This design was run with modified .lib files in place of the original ASAP7 PDK's. Gate delays, capacitances and power were changed (see the excerpt below), so these are not the results of the original ASAP7. The PDK's .lef, .gds and wire RC files are unchanged.

===== src/rtl/mem_responder_if.sv =====
// Load/store request bus between the MEM stage (master) and mem_responder (slave).
// range_err exists only when RANGE_CHECK_EN is defined.
interface mem_responder_if;
  logic        mem_read_enable;
  logic        mem_write_enable;
  logic [31:0] address;
  logic [31:0] write_data;
  logic        mem_ready;
  logic [31:0] read_data;
`ifdef RANGE_CHECK_EN
  logic        range_err;
`endif

  modport master (
    output mem_read_enable, mem_write_enable, address, write_data,
`ifdef RANGE_CHECK_EN
    input  range_err,
`endif
    input  mem_ready, read_data
  );

  modport slave (
    input  mem_read_enable, mem_write_enable, address, write_data,
`ifdef RANGE_CHECK_EN
    output range_err,
`endif
    output mem_ready, read_data
  );
endinterface


===== src/rtl/mem_responder.sv =====
// Word store answering MEM-stage loads/stores after WAIT_CYCLES wait cycles.
// Optional feature: RANGE_CHECK_EN adds out-of-range detection and range_err.
module mem_responder #(
  parameter int unsigned BASE_ADDR   = 1024,
  parameter int unsigned DEPTH       = 64,
  parameter int unsigned WAIT_CYCLES = 5
) (
  input logic            clk,
  input logic            rst,
  mem_responder_if.slave bus
);

  localparam int unsigned IDX_W = $clog2(DEPTH);
  localparam int unsigned CNT_W = (WAIT_CYCLES > 1) ? $clog2(WAIT_CYCLES) : 1;

  typedef enum logic [1:0] {IDLE, WAIT, DONE} state_t;

  state_t           state;
  logic [CNT_W-1:0] cnt;
  logic             op_write;
  logic [IDX_W-1:0] idx_q;
  logic [31:0]      data_q;
  logic             oor_q;
  logic [31:0]      read_data_q;
  logic [31:0]      store [DEPTH];

  logic             req;
  logic [31:0]      addr_off;
  logic [IDX_W-1:0] idx;
  logic             oor;
  logic             unused_addr;

  assign req      = bus.mem_read_enable | bus.mem_write_enable;
  assign addr_off = bus.address - 32'(BASE_ADDR);
  assign idx      = addr_off[IDX_W+1:2];
  // Upper offset bits only matter to the range check; byte lane is ignored.
  assign unused_addr = ^{addr_off[31:IDX_W+2], addr_off[1:0]};

`ifdef RANGE_CHECK_EN
  logic range_err_q;
  assign oor = (bus.address < 32'(BASE_ADDR)) || ((addr_off >> 2) >= 32'(DEPTH));
  assign bus.range_err = range_err_q;
`else
  assign oor = 1'b0;
`endif

  assign bus.mem_ready = ((state == IDLE) && !req) || (state == DONE);
  assign bus.read_data = read_data_q;

  // Access FSM; the request is captured in IDLE and committed on the last WAIT edge.
  always_ff @(posedge clk or negedge rst) begin
    if (!rst) begin
      state       <= IDLE;
      cnt         <= '0;
      op_write    <= 1'b0;
      idx_q       <= '0;
      data_q      <= '0;
      oor_q       <= 1'b0;
      read_data_q <= '0;
`ifdef RANGE_CHECK_EN
      range_err_q <= 1'b0;
`endif
      for (int i = 0; i < int'(DEPTH); i++) store[i] <= '0;
    end else begin
`ifdef RANGE_CHECK_EN
      range_err_q <= 1'b0;
`endif
      case (state)
        IDLE: begin
          if (req) begin
            op_write <= bus.mem_write_enable;
            idx_q    <= idx;
            data_q   <= bus.write_data;
            oor_q    <= oor;
            cnt      <= CNT_W'(WAIT_CYCLES - 1);
            state    <= WAIT;
          end
        end
        WAIT: begin
          if (cnt == '0) begin
            if (op_write) begin
              if (!oor_q) store[idx_q] <= data_q;
            end else begin
              read_data_q <= oor_q ? 32'h0 : store[idx_q];
            end
`ifdef RANGE_CHECK_EN
            range_err_q <= oor_q;
`endif
            state <= DONE;
          end else begin
            cnt <= cnt - CNT_W'(1);
          end
        end
        DONE:    state <= IDLE;
        default: state <= IDLE;
      endcase
    end
  end

endmodule

===== src/flat_wrapper.sv =====
// flat-port wrapper written by rule: the top's interface ports become plain ports
module mem_responder_flat 
#(
  parameter int unsigned BASE_ADDR   = 1024,
  parameter int unsigned DEPTH       = 64,
  parameter int unsigned WAIT_CYCLES = 5
)
  (clk, rst, bus_mem_read_enable, bus_mem_write_enable, bus_address, bus_write_data, bus_mem_ready, bus_read_data);
  mem_responder_if bus_i ();
  input logic clk;
  input logic rst;
  input wire logic [$bits(bus_i.mem_read_enable)-1:0] bus_mem_read_enable;
  input wire logic [$bits(bus_i.mem_write_enable)-1:0] bus_mem_write_enable;
  input wire logic [$bits(bus_i.address)-1:0] bus_address;
  input wire logic [$bits(bus_i.write_data)-1:0] bus_write_data;
  output wire logic [$bits(bus_i.mem_ready)-1:0] bus_mem_ready;
  output wire logic [$bits(bus_i.read_data)-1:0] bus_read_data;
  assign bus_i.mem_read_enable = bus_mem_read_enable;
  assign bus_i.mem_write_enable = bus_mem_write_enable;
  assign bus_i.address = bus_address;
  assign bus_i.write_data = bus_write_data;
  assign bus_mem_ready = bus_i.mem_ready;
  assign bus_read_data = bus_i.read_data;
  mem_responder #(.BASE_ADDR(BASE_ADDR), .DEPTH(DEPTH), .WAIT_CYCLES(WAIT_CYCLES)) u_core (.clk(clk), .rst(rst), .bus(bus_i));
endmodule

===== config.mk =====
export PLATFORM = asap7
export DESIGN_NAME = mem_responder_flat
export DESIGN_NICKNAME = d
export VERILOG_FILES = /design/src/rtl/mem_responder_if.sv /design/src/rtl/mem_responder.sv /design/src/flat_wrapper.sv
export SDC_FILE = /design/constraint.sdc
export NUM_CORES = 2
export LEC_CHECK = 0
export BUFFER_PORTS_ARGS = -buffer_cell BUFx2_ASAP7_75t_R
export CELL_PAD_IN_SITES_DETAIL_PLACEMENT = 1
export CELL_PAD_IN_SITES_GLOBAL_PLACEMENT = 1
export CORE_UTILIZATION = 45
export CORNER = WC
export CTS_BUF_LIST = BUFx16f_ASAP7_75t_R
export DETAILED_ROUTE_END_ITERATION = 8
export PLACE_DENSITY_LB_ADDON = 0.1
export SYNTH_ARGS = -nofsm -noshare
export SYNTH_HDL_FRONTEND = slang
export SYNTH_SLANG_ARGS = --single-unit
export WC_NLDM_LIB_FILES = /design/modified/asap7sc7p5t_AO_RVT_SS_nldm_211120.lib /design/modified/asap7sc7p5t_INVBUF_RVT_SS_nldm_220122.lib /design/modified/asap7sc7p5t_OA_RVT_SS_nldm_211120.lib /design/modified/asap7sc7p5t_SIMPLE_RVT_SS_nldm_211120.lib /design/modified/asap7sc7p5t_SEQ_RVT_SS_nldm_220123.lib

===== constraint.sdc =====
# times in ps, capacitances in fF
create_clock -name clk -period 1210 [get_ports clk]
set_clock_uncertainty 20 [all_clocks]
set_input_delay 302.5 -clock clk [delete_from_list [all_inputs] [get_ports clk]]
set_output_delay 302.5 -clock clk [all_outputs]
set_load 2 [all_outputs]

===== asap7_excerpts/config.mk =====
# Some lines of asap7/config.mk
# The design's config.mk overrides what is set with ?=.
export DONT_USE_CELLS          = *x1p*_ASAP7* *xp*_ASAP7*
export DONT_USE_CELLS          += SDF* ICG*
export MIN_ROUTING_LAYER       ?= M2
export MIN_CLK_ROUTING_LAYER   ?= M4
export MAX_ROUTING_LAYER       ?= M7

===== asap7_excerpts/tech.lef =====
# Some lines of asap7/lef/asap7_tech_1x_201209.lef
LAYER M1
  TYPE ROUTING ;
  DIRECTION VERTICAL ;
  PITCH 0.036 ;
  WIDTH 0.018 ;
END M1
LAYER M2
  TYPE ROUTING ;
  DIRECTION HORIZONTAL ;
  WIDTH 0.018 ;
  PITCH 0.045 0.036 ;
END M2
LAYER M3
  TYPE ROUTING ;
  DIRECTION VERTICAL ;
  PITCH 0.036 ;
  WIDTH 0.018 ;
END M3
LAYER M4
  TYPE ROUTING ;
  DIRECTION HORIZONTAL ;
  PITCH 0.048 ;
  WIDTH 0.024 ;
END M4
LAYER M5
  TYPE ROUTING ;
  DIRECTION VERTICAL ;
  PITCH 0.048 ;
  WIDTH 0.024 ;
END M5
LAYER M6
  TYPE ROUTING ;
  DIRECTION HORIZONTAL ;
  PITCH 0.064 ;
  WIDTH 0.032 ;
END M6
LAYER M7
  TYPE ROUTING ;
  DIRECTION VERTICAL ;
  PITCH 0.064 ;
  WIDTH 0.032 ;
  TYPE ROUTING ;
  DIRECTION VERTICAL ;
END M7
# Some lines of asap7/lef/asap7sc7p5t_28_R_1x_220121a.lef
SITE asap7sc7p5t
  CLASS CORE ;
  SIZE 0.054 BY 0.270 ;
END asap7sc7p5t

===== asap7_excerpts/setRC.tcl =====
# Some lines of asap7/setRC.tcl
# kohm/um and fF/um, for estimates until the routed wires are extracted.
set_layer_rc -layer M2 -resistance 4.62311E-02 -capacitance 1.84542E-01
set_layer_rc -layer M3 -resistance 3.63251E-02 -capacitance 1.53955E-01
set_layer_rc -layer M4 -resistance 2.03083E-02 -capacitance 1.89434E-01
set_layer_rc -layer M5 -resistance 1.93005E-02 -capacitance 1.71593E-01
set_layer_rc -layer M6 -resistance 1.18619E-02 -capacitance 1.76146E-01
set_layer_rc -layer M7 -resistance 1.25311E-02 -capacitance 1.47030E-01
set_wire_rc -signal -resistance 3.23151E-02 -capacitance 1.73323E-01
set_wire_rc -clock -resistance 5.13971E-02 -capacitance 1.44549E-01

===== asap7_excerpts/modified/cells.lib =====
/* modified .lib: these are not the original PDK's values */
/* Excerpt of the modified library that the flow read. It holds, for a selection of cell families,
   the type with the most total area after synthesis. Some cells of the worst setup path after
   layout are included. Some of that path's arcs have their delay table, with only the index points
   near the path's slews and loads. Where several tables fit an arc's edges, the slowest sets its
   delay; tables that set no delay on this path are left out. Further tables are examples, with
   their first few index points only. All files have the units and conditions of the first.
   Everything else is left out. */
/* /design/modified/asap7sc7p5t_AO_RVT_SS_nldm_211120.lib (modified) */
library (asap7sc7p5t_AO_RVT_SS_nldm_211120) {
  delay_model : table_lookup;
  capacitive_load_unit (1,ff);
  leakage_power_unit : "1pW";
  time_unit : "1ps";
  voltage_unit : "1V";
  nom_voltage : 0.63;
  lu_table_template (delay_template_7x7_x1) {
    variable_1 : input_net_transition;
    variable_2 : total_output_net_capacitance;
  }
  power_lut_template (power_template_7x7_x1) {
    variable_1 : input_transition_time;
    variable_2 : total_output_net_capacitance;
  }
  cell (AOI21x1_ASAP7_75t_R) {
    area : 0.11664;
    leakage_power () {
      value : 3219.61;
    }
    pin (Y) {
      direction : output;
      function : "(!A1 * !B) + (!A2 * !B)";
      internal_power () {
        related_pin : "B";
        when : "(!A1 * !A2)";
        rise_power (power_template_7x7_x1) {
          index_1 ("5, 10, 20");
          index_2 ("0.36, 0.72");
          values ( \
            "0.160522, 0.162487", \
            "0.157755, 0.158798", \
            "0.154562, 0.155589" \
          );
        }
      }
    }
    pin (A1) {
      direction : input;
      capacitance : 0.905916;
      rise_capacitance : 0.898313;
      fall_capacitance : 0.905916;
    }
    pin (A2) {
      direction : input;
      capacitance : 0.77911;
      rise_capacitance : 0.77911;
      fall_capacitance : 0.777131;
    }
    pin (B) {
      direction : input;
      capacitance : 0.938388;
      rise_capacitance : 0.938388;
      fall_capacitance : 0.936531;
    }
  }
  cell (AOI22x1_ASAP7_75t_R) {
    area : 0.1458;
    pin (Y) {
      direction : output;
      function : "(!A1 * !B1) + (!A1 * !B2) + (!A2 * !B1) + (!A2 * !B2)";
      timing () {
        related_pin : "B1";
        timing_sense : negative_unate;
        timing_type : combinational;
        when : "(!A1 * !A2 * B2)";
        cell_fall (delay_template_7x7_x1) {
          index_1 ("160, 320");
          index_2 ("0.72, 1.44, 2.88");
          values ( \
            "50.7949, 59.5749, 74.5237", \
            "67.685, 79.6215, 99.5869" \
          );
        }
      }
    }
    pin (A1) {
      direction : input;
      capacitance : 0.869137;
      rise_capacitance : 0.869137;
      fall_capacitance : 0.857619;
    }
    pin (A2) {
      direction : input;
      capacitance : 0.987439;
      rise_capacitance : 0.987439;
      fall_capacitance : 0.987043;
    }
    pin (B1) {
      direction : input;
      capacitance : 0.792993;
      rise_capacitance : 0.792993;
      fall_capacitance : 0.79046;
    }
    pin (B2) {
      direction : input;
      capacitance : 0.913748;
      rise_capacitance : 0.905291;
      fall_capacitance : 0.913748;
    }
  }
}
/* /design/modified/asap7sc7p5t_INVBUF_RVT_SS_nldm_220122.lib (modified) */
library (asap7sc7p5t_INVBUF_RVT_SS_nldm_211120) {
  lu_table_template (delay_template_7x7_x1) {
    variable_1 : input_net_transition;
    variable_2 : total_output_net_capacitance;
  }
  cell (BUFx2_ASAP7_75t_R) {
    area : 0.0729;
    leakage_power () {
      value : 2640.26;
    }
    pin (Y) {
      direction : output;
      function : "A";
    }
    pin (A) {
      direction : input;
      capacitance : 0.49637;
      rise_capacitance : 0.49637;
      fall_capacitance : 0.496248;
    }
  }
  cell (BUFx6f_ASAP7_75t_R) {
    area : 0.1458;
    pin (Y) {
      direction : output;
      function : "A";
      timing () {
        related_pin : "A";
        timing_sense : positive_unate;
        timing_type : combinational;
        cell_rise (delay_template_7x7_x1) {
          index_1 ("40, 80, 160, 320");
          index_2 ("5.76, 11.52, 23.04");
          values ( \
            "59.715, 70.8008, 91.6191", \
            "75.2596, 86.5028, 107.403", \
            "97.2494, 108.833, 129.799", \
            "126.874, 139.338, 160.56" \
          );
        }
      }
    }
    pin (A) {
      direction : input;
      capacitance : 1.09686;
      rise_capacitance : 1.09686;
      fall_capacitance : 1.09566;
    }
  }
  cell (INVx1_ASAP7_75t_R) {
    area : 0.04374;
    leakage_power () {
      value : 862.733;
    }
    pin (Y) {
      direction : output;
      function : "!A";
      timing () {
        related_pin : "A";
        timing_sense : negative_unate;
        timing_type : combinational;
        cell_rise (delay_template_7x7_x1) {
          index_1 ("5, 10, 20");
          index_2 ("0.72, 1.44");
          values ( \
            "11.8239, 17.4017", \
            "13.9295, 19.5459", \
            "18.0999, 23.8343" \
          );
        }
      }
    }
    pin (A) {
      direction : input;
      capacitance : 0.555615;
      rise_capacitance : 0.555615;
      fall_capacitance : 0.554988;
    }
  }
}
/* /design/modified/asap7sc7p5t_OA_RVT_SS_nldm_211120.lib (modified) */
library (asap7sc7p5t_OA_RVT_SS_nldm_211120) {
  lu_table_template (delay_template_7x7_x1) {
    variable_1 : input_net_transition;
    variable_2 : total_output_net_capacitance;
  }
  cell (OA22x2_ASAP7_75t_R) {
    area : 0.1458;
    leakage_power () {
      value : 3373.74;
    }
    pin (Y) {
      direction : output;
      function : "(A1 * B1) + (A1 * B2) + (A2 * B1) + (A2 * B2)";
      timing () {
        related_pin : "A1";
        timing_sense : positive_unate;
        timing_type : combinational;
        when : "(!A2 * B1 * !B2)";
        cell_rise (delay_template_7x7_x1) {
          index_1 ("40, 80, 160, 320");
          index_2 ("1.44, 2.88");
          values ( \
            "54.3291, 61.4945", \
            "67.694, 75.1068", \
            "86.4573, 94.1514", \
            "112.334, 120.773" \
          );
        }
      }
    }
    pin (A1) {
      direction : input;
      capacitance : 0.470123;
      rise_capacitance : 0.466287;
      fall_capacitance : 0.470123;
    }
    pin (A2) {
      direction : input;
      capacitance : 0.505603;
      rise_capacitance : 0.505541;
      fall_capacitance : 0.505603;
    }
    pin (B1) {
      direction : input;
      capacitance : 0.428498;
      rise_capacitance : 0.428498;
      fall_capacitance : 0.428134;
    }
    pin (B2) {
      direction : input;
      capacitance : 0.477406;
      rise_capacitance : 0.477406;
      fall_capacitance : 0.472571;
    }
  }
}
/* /design/modified/asap7sc7p5t_SIMPLE_RVT_SS_nldm_211120.lib (modified) */
library (asap7sc7p5t_SIMPLE_RVT_SS_nldm_211120) {
  lu_table_template (delay_template_7x7_x1) {
    variable_1 : input_net_transition;
    variable_2 : total_output_net_capacitance;
  }
  power_lut_template (power_template_7x7_x1) {
    variable_1 : input_transition_time;
    variable_2 : total_output_net_capacitance;
  }
  cell (AND3x1_ASAP7_75t_R) {
    area : 0.08748;
    leakage_power () {
      value : 3483.02;
    }
    pin (Y) {
      direction : output;
      function : "(A * B * C)";
      internal_power () {
        related_pin : "C";
        rise_power (power_template_7x7_x1) {
          index_1 ("5, 10");
          index_2 ("0.72, 1.44");
          values ( \
            "0.0710785, 0.0737198", \
            "0.0693822, 0.0719648" \
          );
        }
      }
    }
    pin (A) {
      direction : input;
      capacitance : 0.554155;
      rise_capacitance : 0.552516;
      fall_capacitance : 0.554155;
    }
    pin (B) {
      direction : input;
      capacitance : 0.516244;
      rise_capacitance : 0.516244;
      fall_capacitance : 0.507004;
    }
    pin (C) {
      direction : input;
      capacitance : 0.515446;
      rise_capacitance : 0.515446;
      fall_capacitance : 0.50442;
    }
  }
  cell (AND4x1_ASAP7_75t_R) {
    area : 0.10206;
    pin (Y) {
      direction : output;
      function : "(A * B * C * D)";
      timing () {
        related_pin : "C";
        timing_sense : positive_unate;
        timing_type : combinational;
        cell_rise (delay_template_7x7_x1) {
          index_1 ("80, 160, 320");
          index_2 ("5.76, 11.52, 23.04");
          values ( \
            "132.83, 185.491, 289.525", \
            "148.802, 202.146, 306.392", \
            "173.64, 227.155, 331.956" \
          );
        }
      }
    }
    pin (A) {
      direction : input;
      capacitance : 0.558592;
      rise_capacitance : 0.557927;
      fall_capacitance : 0.558592;
    }
    pin (B) {
      direction : input;
      capacitance : 0.51605;
      rise_capacitance : 0.51605;
      fall_capacitance : 0.507153;
    }
    pin (C) {
      direction : input;
      capacitance : 0.512382;
      rise_capacitance : 0.512382;
      fall_capacitance : 0.501938;
    }
    pin (D) {
      direction : input;
      capacitance : 0.531746;
      rise_capacitance : 0.531746;
      fall_capacitance : 0.51995;
    }
  }
  cell (NAND2x1_ASAP7_75t_R) {
    area : 0.08748;
    leakage_power () {
      value : 1162.69;
    }
    pin (Y) {
      direction : output;
      function : "(!A) + (!B)";
      timing () {
        related_pin : "A";
        timing_sense : negative_unate;
        timing_type : combinational;
        cell_rise (delay_template_7x7_x1) {
          index_1 ("40, 80");
          index_2 ("2.88, 5.76");
          values ( \
            "42.9597, 61.5599", \
            "57.4498, 77.2014" \
          );
        }
      }
    }
    pin (A) {
      direction : input;
      capacitance : 1.16537;
      rise_capacitance : 1.16537;
      fall_capacitance : 1.12445;
    }
    pin (B) {
      direction : input;
      capacitance : 1.1648;
      rise_capacitance : 1.16468;
      fall_capacitance : 1.1648;
    }
  }
  cell (NOR2x1_ASAP7_75t_R) {
    area : 0.08748;
    leakage_power () {
      value : 2718.59;
    }
    pin (Y) {
      direction : output;
      function : "(!A * !B)";
      timing () {
        related_pin : "A";
        timing_sense : negative_unate;
        timing_type : combinational;
        cell_rise (delay_template_7x7_x1) {
          index_1 ("5, 10");
          index_2 ("0.72, 1.44");
          values ( \
            "14.6419, 19.5245", \
            "16.3556, 21.2745" \
          );
        }
      }
    }
    pin (A) {
      direction : input;
      capacitance : 1.27868;
      rise_capacitance : 1.24181;
      fall_capacitance : 1.27868;
    }
    pin (B) {
      direction : input;
      capacitance : 1.29969;
      rise_capacitance : 1.29969;
      fall_capacitance : 1.29735;
    }
  }
  cell (OR3x1_ASAP7_75t_R) {
    area : 0.08748;
    leakage_power () {
      value : 1646.38;
    }
    pin (Y) {
      direction : output;
      function : "(A) + (B) + (C)";
      timing () {
        related_pin : "A";
        timing_sense : positive_unate;
        timing_type : combinational;
        cell_rise (delay_template_7x7_x1) {
          index_1 ("5, 10");
          index_2 ("0.72, 1.44, 2.88");
          values ( \
            "29.6462, 37.1567, 51.5483", \
            "32.3338, 39.8812, 54.3406" \
          );
        }
      }
    }
    pin (A) {
      direction : input;
      capacitance : 0.576638;
      rise_capacitance : 0.576638;
      fall_capacitance : 0.575861;
    }
    pin (B) {
      direction : input;
      capacitance : 0.536448;
      rise_capacitance : 0.529524;
      fall_capacitance : 0.536448;
    }
    pin (C) {
      direction : input;
      capacitance : 0.536995;
      rise_capacitance : 0.527614;
      fall_capacitance : 0.536995;
    }
  }
  cell (TIEHIx1_ASAP7_75t_R) {
    area : 0.04374;
    leakage_power () {
      value : 2.52788;
    }
    pin (H) {
      direction : output;
      function : "1";
    }
  }
}
/* /design/modified/asap7sc7p5t_SEQ_RVT_SS_nldm_220123.lib (modified) */
library (asap7sc7p5t_SEQ_RVT_SS_nldm_220123) {
  lu_table_template (delay_template_7x7) {
    variable_1 : input_net_transition;
    variable_2 : total_output_net_capacitance;
  }
  power_lut_template (passive_power_template_7x1) {
    variable_1 : input_transition_time;
  }
  cell (DFFASRHQNx1_ASAP7_75t_R) {
    area : 0.37908;
    leakage_power () {
      value : 8128.91;
    }
    pin (QN) {
      direction : output;
      function : "IQN";
      timing () {
        related_pin : "CLK";
        timing_sense : non_unate;
        timing_type : rising_edge;
        cell_fall (delay_template_7x7) {
          index_1 ("10, 20, 40");
          index_2 ("0.72, 1.44");
          values ( \
            "122.444, 136.412", \
            "127.96, 141.892", \
            "138.249, 152.18" \
          );
        }
      }
    }
    pin (CLK) {
      direction : input;
      capacitance : 0.468701;
      rise_capacitance : 0.468701;
      fall_capacitance : 0.468068;
      internal_power () {
        when : "(!D * !RESETN * !SETN * !QN)";
        rise_power (passive_power_template_7x1) {
          index_1 ("5, 10");
          values ( \
            "0.123115, 0.122204" \
          );
        }
      }
    }
    pin (D) {
      direction : input;
      capacitance : 0.570036;
      rise_capacitance : 0.570036;
      fall_capacitance : 0.563428;
    }
    pin (RESETN) {
      direction : input;
      capacitance : 0.760347;
      rise_capacitance : 0.760347;
      fall_capacitance : 0.757151;
    }
    pin (SETN) {
      direction : input;
      capacitance : 1.10852;
      rise_capacitance : 1.10852;
      fall_capacitance : 1.10797;
    }
    ff (IQN,IQNN) {
      clear : "!SETN";
      clocked_on : "CLK";
      next_state : "!D";
      preset : "!RESETN";
    }
  }
}

Results with the modified .lib:
Cells and area after synthesis, for the excerpt's cell types
Instances and area: DFFASRHQNx1 (number 2124, area of all instances 805.166 µm²); AOI21x1 (number 1944, area of all instances 226.748 µm²); AND3x1 (number 1963, area of all instances 171.723 µm²); BUFx2 (number 965, area of all instances 70.348 µm²); OA22x2 (number 423, area of all instances 61.673 µm²); NAND2x1 (number 249, area of all instances 21.783 µm²); OR3x1 (number 97, area of all instances 8.486 µm²); AND4x1 (number 51, area of all instances 5.205 µm²); INVx1 (number 116, area of all instances 5.074 µm²); AOI22x1 (number 33, area of all instances 4.811 µm²); NOR2x1 (number 43, area of all instances 3.762 µm²); BUFx6f (number 11, area of all instances 1.604 µm²); TIEHIx1 (number 1, area of all instances 0.044 µm²); other types (32) (number 1669, area of all instances 187.018 µm²); all cells (number 9689, area of all instances 1573.444 µm²).

Slew, load and delay along the final worst setup path
Loads are pin plus wire capacitance. Wire resistance can move a delay away from a plain table lookup.

Kind: reg2reg. Clock arrival at the launching flip-flop: 275.3 ps.

Arcs: DFFASRHQNx1 (arc CLK to QN, transitions rise to fall, wire delay to the input 0.0 ps, input transition 36.9 ps, fanout 1, load 1.13 fF, arc delay 144.6 ps, output arrival 419.8 ps); BUFx6f (arc A to Y, transitions fall to fall, wire delay to the input 0.0 ps, input transition 59.6 ps, fanout 34, load 43.44 fF, arc delay 96.1 ps, output arrival 516.0 ps); BUFx6f (arc A to Y, transitions fall to fall, wire delay to the input 60.7 ps, input transition 233.9 ps, fanout 8, load 11.80 fF, arc delay 128.0 ps, output arrival 704.6 ps); NAND2x1 (arc A to Y, transitions fall to rise, wire delay to the input 1.9 ps, input transition 57.8 ps, fanout 4, load 5.02 fF, arc delay 63.2 ps, output arrival 769.8 ps); BUFx6f (arc A to Y, transitions rise to rise, wire delay to the input 0.5 ps, input transition 91.9 ps, fanout 15, load 18.86 fF, arc delay 99.7 ps, output arrival 869.9 ps); BUFx3 (arc A to Y, transitions rise to rise, wire delay to the input 4.6 ps, input transition 93.0 ps, fanout 13, load 17.25 fF, arc delay 131.9 ps, output arrival 1006.4 ps); OA22x2 (arc A1 to Y, transitions rise to rise, wire delay to the input 5.4 ps, input transition 153.2 ps, fanout 1, load 1.23 fF, arc delay 83.7 ps, output arrival 1095.6 ps); AO21x1 (arc A1 to Y, transitions rise to rise, wire delay to the input 0.2 ps, input transition 27.3 ps, fanout 1, load 7.20 fF, arc delay 99.3 ps, output arrival 1195.1 ps); AND4x1 (arc C to Y, transitions rise to rise, wire delay to the input 5.3 ps, input transition 160.5 ps, fanout 1, load 6.99 fF, arc delay 158.3 ps, output arrival 1358.7 ps); AOI22x1 (arc B1 to Y, transitions rise to fall, wire delay to the input 5.0 ps, input transition 164.3 ps, fanout 1, load 0.64 fF, arc delay 50.2 ps, output arrival 1413.9 ps).

Arrival: 1414.0 ps. Data required time: 1429.4 ps. Setup slack: 15.4 ps.

Results with the modified .lib:
==> key figures <==
Timing
  • Slew @ Worst Pin: 320.5 ps
  • Final Setup Violations: 0
  • Final hold violations: 0
  • Final Slew Violations: 7
  • PnR worst setup slack: 15.39 ps
  • RSZ-0062 raised after global routing: false
  • Fmax: 0.8371 GHz
  • Final Cycle Share: 0.9873
  • Sum Neg Setup Slack: 0 ps
  • Min cycle time layout: 1195 ps
  • Slew headroom: -0.001511

Critical path
  • Kind of critical path: register to register
  • Crit path max fanout: 34
  • Worst EP required: 1429 ps
  • Crit path capture: u_core.bus.read_data[21]
  • CP Capture Type: register
  • Critical Path Start: u_core.idx_q[0]
  • Reg-to-reg startpoint: u_core.idx_q[0]
  • R2R depth: 9
  • Worst R2R Setup Slack: 15 ps
  • Worst R2R End: u_core.bus.read_data[21]
  • Critical Path Start Type: register
  • Worst path arrival time: 1414 ps

Job
  • Max_cap viols: 0

Floorplan
  • Num rows: 218
  • # IOs: 101
  • Die ar.: 0.003737 sq mm
  • CORE AREA: 0.003477 sq mm
  • DIE HEIGHT: 61.13 microns
  • Initial Util: 0.4525
  • Die width: 61.13 microns

Clocking
  • Hold-fix buffers, CTS: 1
  • Clock slew at reported path FFs: 38 ps
  • Clock Sink Count: 2124
  • Clk buf depth: 4
  • CTS resizes: 0
  • Number of H-tree levels: 4
  • CTS tree: built
  • Root Driver: BUFx16f
  • Worst skew pair latency: 278 ps
  • CTS buffer count: 140
  • Postcts setup bufs: 0

Logic synthesis
  • Cells after Synth: 9689
  • Distinct cells, synth: 45
  • Mapped Avg Cell Area: 0.1624 sq um
  • Part of the Yosys area used for sequential elements: 0.5117
  • Ys Warns: 1
  • Syn Std Cell Area: 0.001573 sq mm
  • Top FF cell, synth: DFFASRHQNx1
  • Synthesized flop and latch total: 2124
  • FFs w/ async S/R, synth: 1.000

Layout
  • Most frequent cells in the layout: DFFASRHQNx1, TIEHIx1, AND3x1
  • Area grow syn2layout: 9.943%
  • Antenna cells: 0
  • Share of cells above drive strength 1: 0.1823
  • Final #Nets: 11570
  • Utilization after layout: 0.4975

Drt
  • WL per Instance: 4.750 microns
  • Starting DRT DRC Count: 3487
  • Via count: 123600
  • Drt drc: 0
  • Routed Antenna Nets: 0
  • Post-Route WL: 58180 microns
  • First-pass DRT Iterations: 6
  • Routed vias/inst: 10.09

Power
  • Worst-case vdd ir drop: 1.457 mV
  • Lkg Pwr: 35.39 uW
  • Power Dens Cells: 2779 mW/mm^2

Placed design
  • I/O Buffers: 74
  • Hpwl dp: 37200 microns
  • GPL Wtd Cong: 0.6029
  • Setup slack after placement: 97.39 ps

Outcome
  • Status: complete, but fails checks
  • Failing checks: slew limit

GRT
  • Global-route total usage across every layer: 0.1798
  • Pin count of the biggest net entering global routing: 78
  • Grt ovf: 0
  • Vias in the first global route: 104300
  • First-pass GRT wire length: 79040 microns

Min path
  • HP Class: input pin to register
## metal layers
metal | wire (microns) | track usage | vias to the layer above | part of all wire
M1 | - | - | 36510 | -
M2 | 18540 | 0.4126 | 74860 | 0.32
M3 | 29280 | 0.3800 | 11480 | 0.50
M4 | 8912 | 0.06029 | 764 | 0.15
M5 | 1422 | 0.02822 | 13 | 0.024
M6 | 22 | 0 | 0 | 0.00038
M7 | 0 | 0 | - | 0
## cell type report
type,instances,area (sq um)
clock buffer,147,47.15
clock inverter,89,6.226
fill,20910,1747
inverter,121,5.628
multi-input combinational,6262,671.5
sequential,2124,805.2
tap,656,19.13
tie,2124,92.90
timing repair buffer,725,82.14
## cell families (layout without fill, tap and decap cells)
logic type             after synthesis  in the layout  synth area share
other                                1           2124        0.00002780
buffers and inverters             1302           1082           0.06147
and+or+nand+nor                   2761           2761            0.1557
AOI/OAI and AO/OA                 3501           3501            0.2711
DFF                               2124           2124            0.5117
## synthesized netlist by cell type (3+ instances only)
| library cell | n | area, sq um |
|---|---|---|
| NAND2x2 | 22 | 3.208 |
| OA22x2 | 423 | 61.67 |
| AND2x2 | 250 | 21.87 |
| AND3x1 | 1963 | 171.7 |
| BUFx3 | 188 | 16.45 |
| AND4x1 | 51 | 5.205 |
| AOI21x1 | 1944 | 226.7 |
| BUFx5 | 3 | 0.3499 |
| AO33x2 | 3 | 0.4374 |
| OA211x2 | 89 | 10.38 |
| OR5x1 | 5 | 0.5832 |
| AO21x1 | 324 | 28.34 |
| NAND2x1 | 249 | 21.78 |
| AO32x1 | 9 | 1.050 |
| BUFx6f | 11 | 1.604 |
| INVx1 | 116 | 5.074 |
| OA33x2 | 30 | 4.374 |
| INVx2 | 4 | 0.2333 |
| OR3x1 | 97 | 8.486 |
| OR2x2 | 26 | 2.274 |
| AO22x1 | 8 | 1.050 |
| BUFx4f | 7 | 0.8165 |
| BUFx12f | 6 | 1.575 |
| OR4x1 | 34 | 3.470 |
| OAI21x1 | 39 | 4.549 |
| OA222x2 | 118 | 20.65 |
| AO222x2 | 5 | 0.8748 |
| AOI22x1 | 33 | 4.811 |
| OAI22x1 | 239 | 34.85 |
| AO221x1 | 41 | 5.978 |
| DFFASRHQNx1 | 2124 | 805.2 |
| OA31x2 | 5 | 1.094 |
| OA21x2 | 189 | 19.29 |
| BUFx2 | 965 | 70.35 |
| AND5x1 | 14 | 1.633 |
| NOR2x1 | 43 | 3.762 |
## power breakdown
| part | switching [uW] | leakage [uW] | internal (uW) |
|---|---|---|---|
| Clock | 647 | 1.55 | 377 |
| Combinational | 1720 | 25.8 | 619 |
| Sequential | 355 | 8.00 | 1060 |
| Total | 2720 | 35.4 | 2050 |
## sequential cells by signal, indices dropped and copies added (netlist names)
| signal | cells |
|---|---|
| u_core.store | 2048 |
| u_core.cnt | 3 |
| u_core.data_q | 32 |
| u_core.bus.read_data | 32 |
| u_core.op_write | 1 |
| u_core.state | 2 |
| u_core.idx_q | 6 |
## how the worst min path moves through the flow
stage | startpoint | endpoint | slack (ps) | cells after the start
after floorplan | u_core.store[2022] | u_core.store[2022] | 101 | 1
after global placement | u_core.store[1339] | u_core.store[1339] | 105 | 1
after detailed placement | u_core.store[1016] | u_core.store[1016] | 107 | 1
after CTS | bus_write_data[0] | u_core.data_q[0] | 9 | 2
after global routing | bus_write_data[22] | u_core.data_q[22] | 23 | 2
final | bus_write_data[26] | u_core.data_q[26] | 47 | 2
## stage by stage
step           area (sq um)  cells  total power [uW]  hold WS (ps)
2_1_floorplan          1666  11810              2897         101.1
3_3_place_gp           1676  12010              3696         105.3
3_5_place_dp           1676  12010              3736         106.7
4_1_cts                1730  12250              4740         8.710
5_1_grt                1730  12250              4923         22.59
6_report               1730  12250              4807         47.41
## worst max-delay path: stages, from the launching register on
cell         delay (ps)
DFFASRHQNx1         145
BUFx6f               96
BUFx6f              128
NAND2x1              63
BUFx6f              100
BUFx3               132
OA22x2               84
AO21x1               99
AND4x1              158
AOI22x1              50
Power figures use the tool's default switching activity.
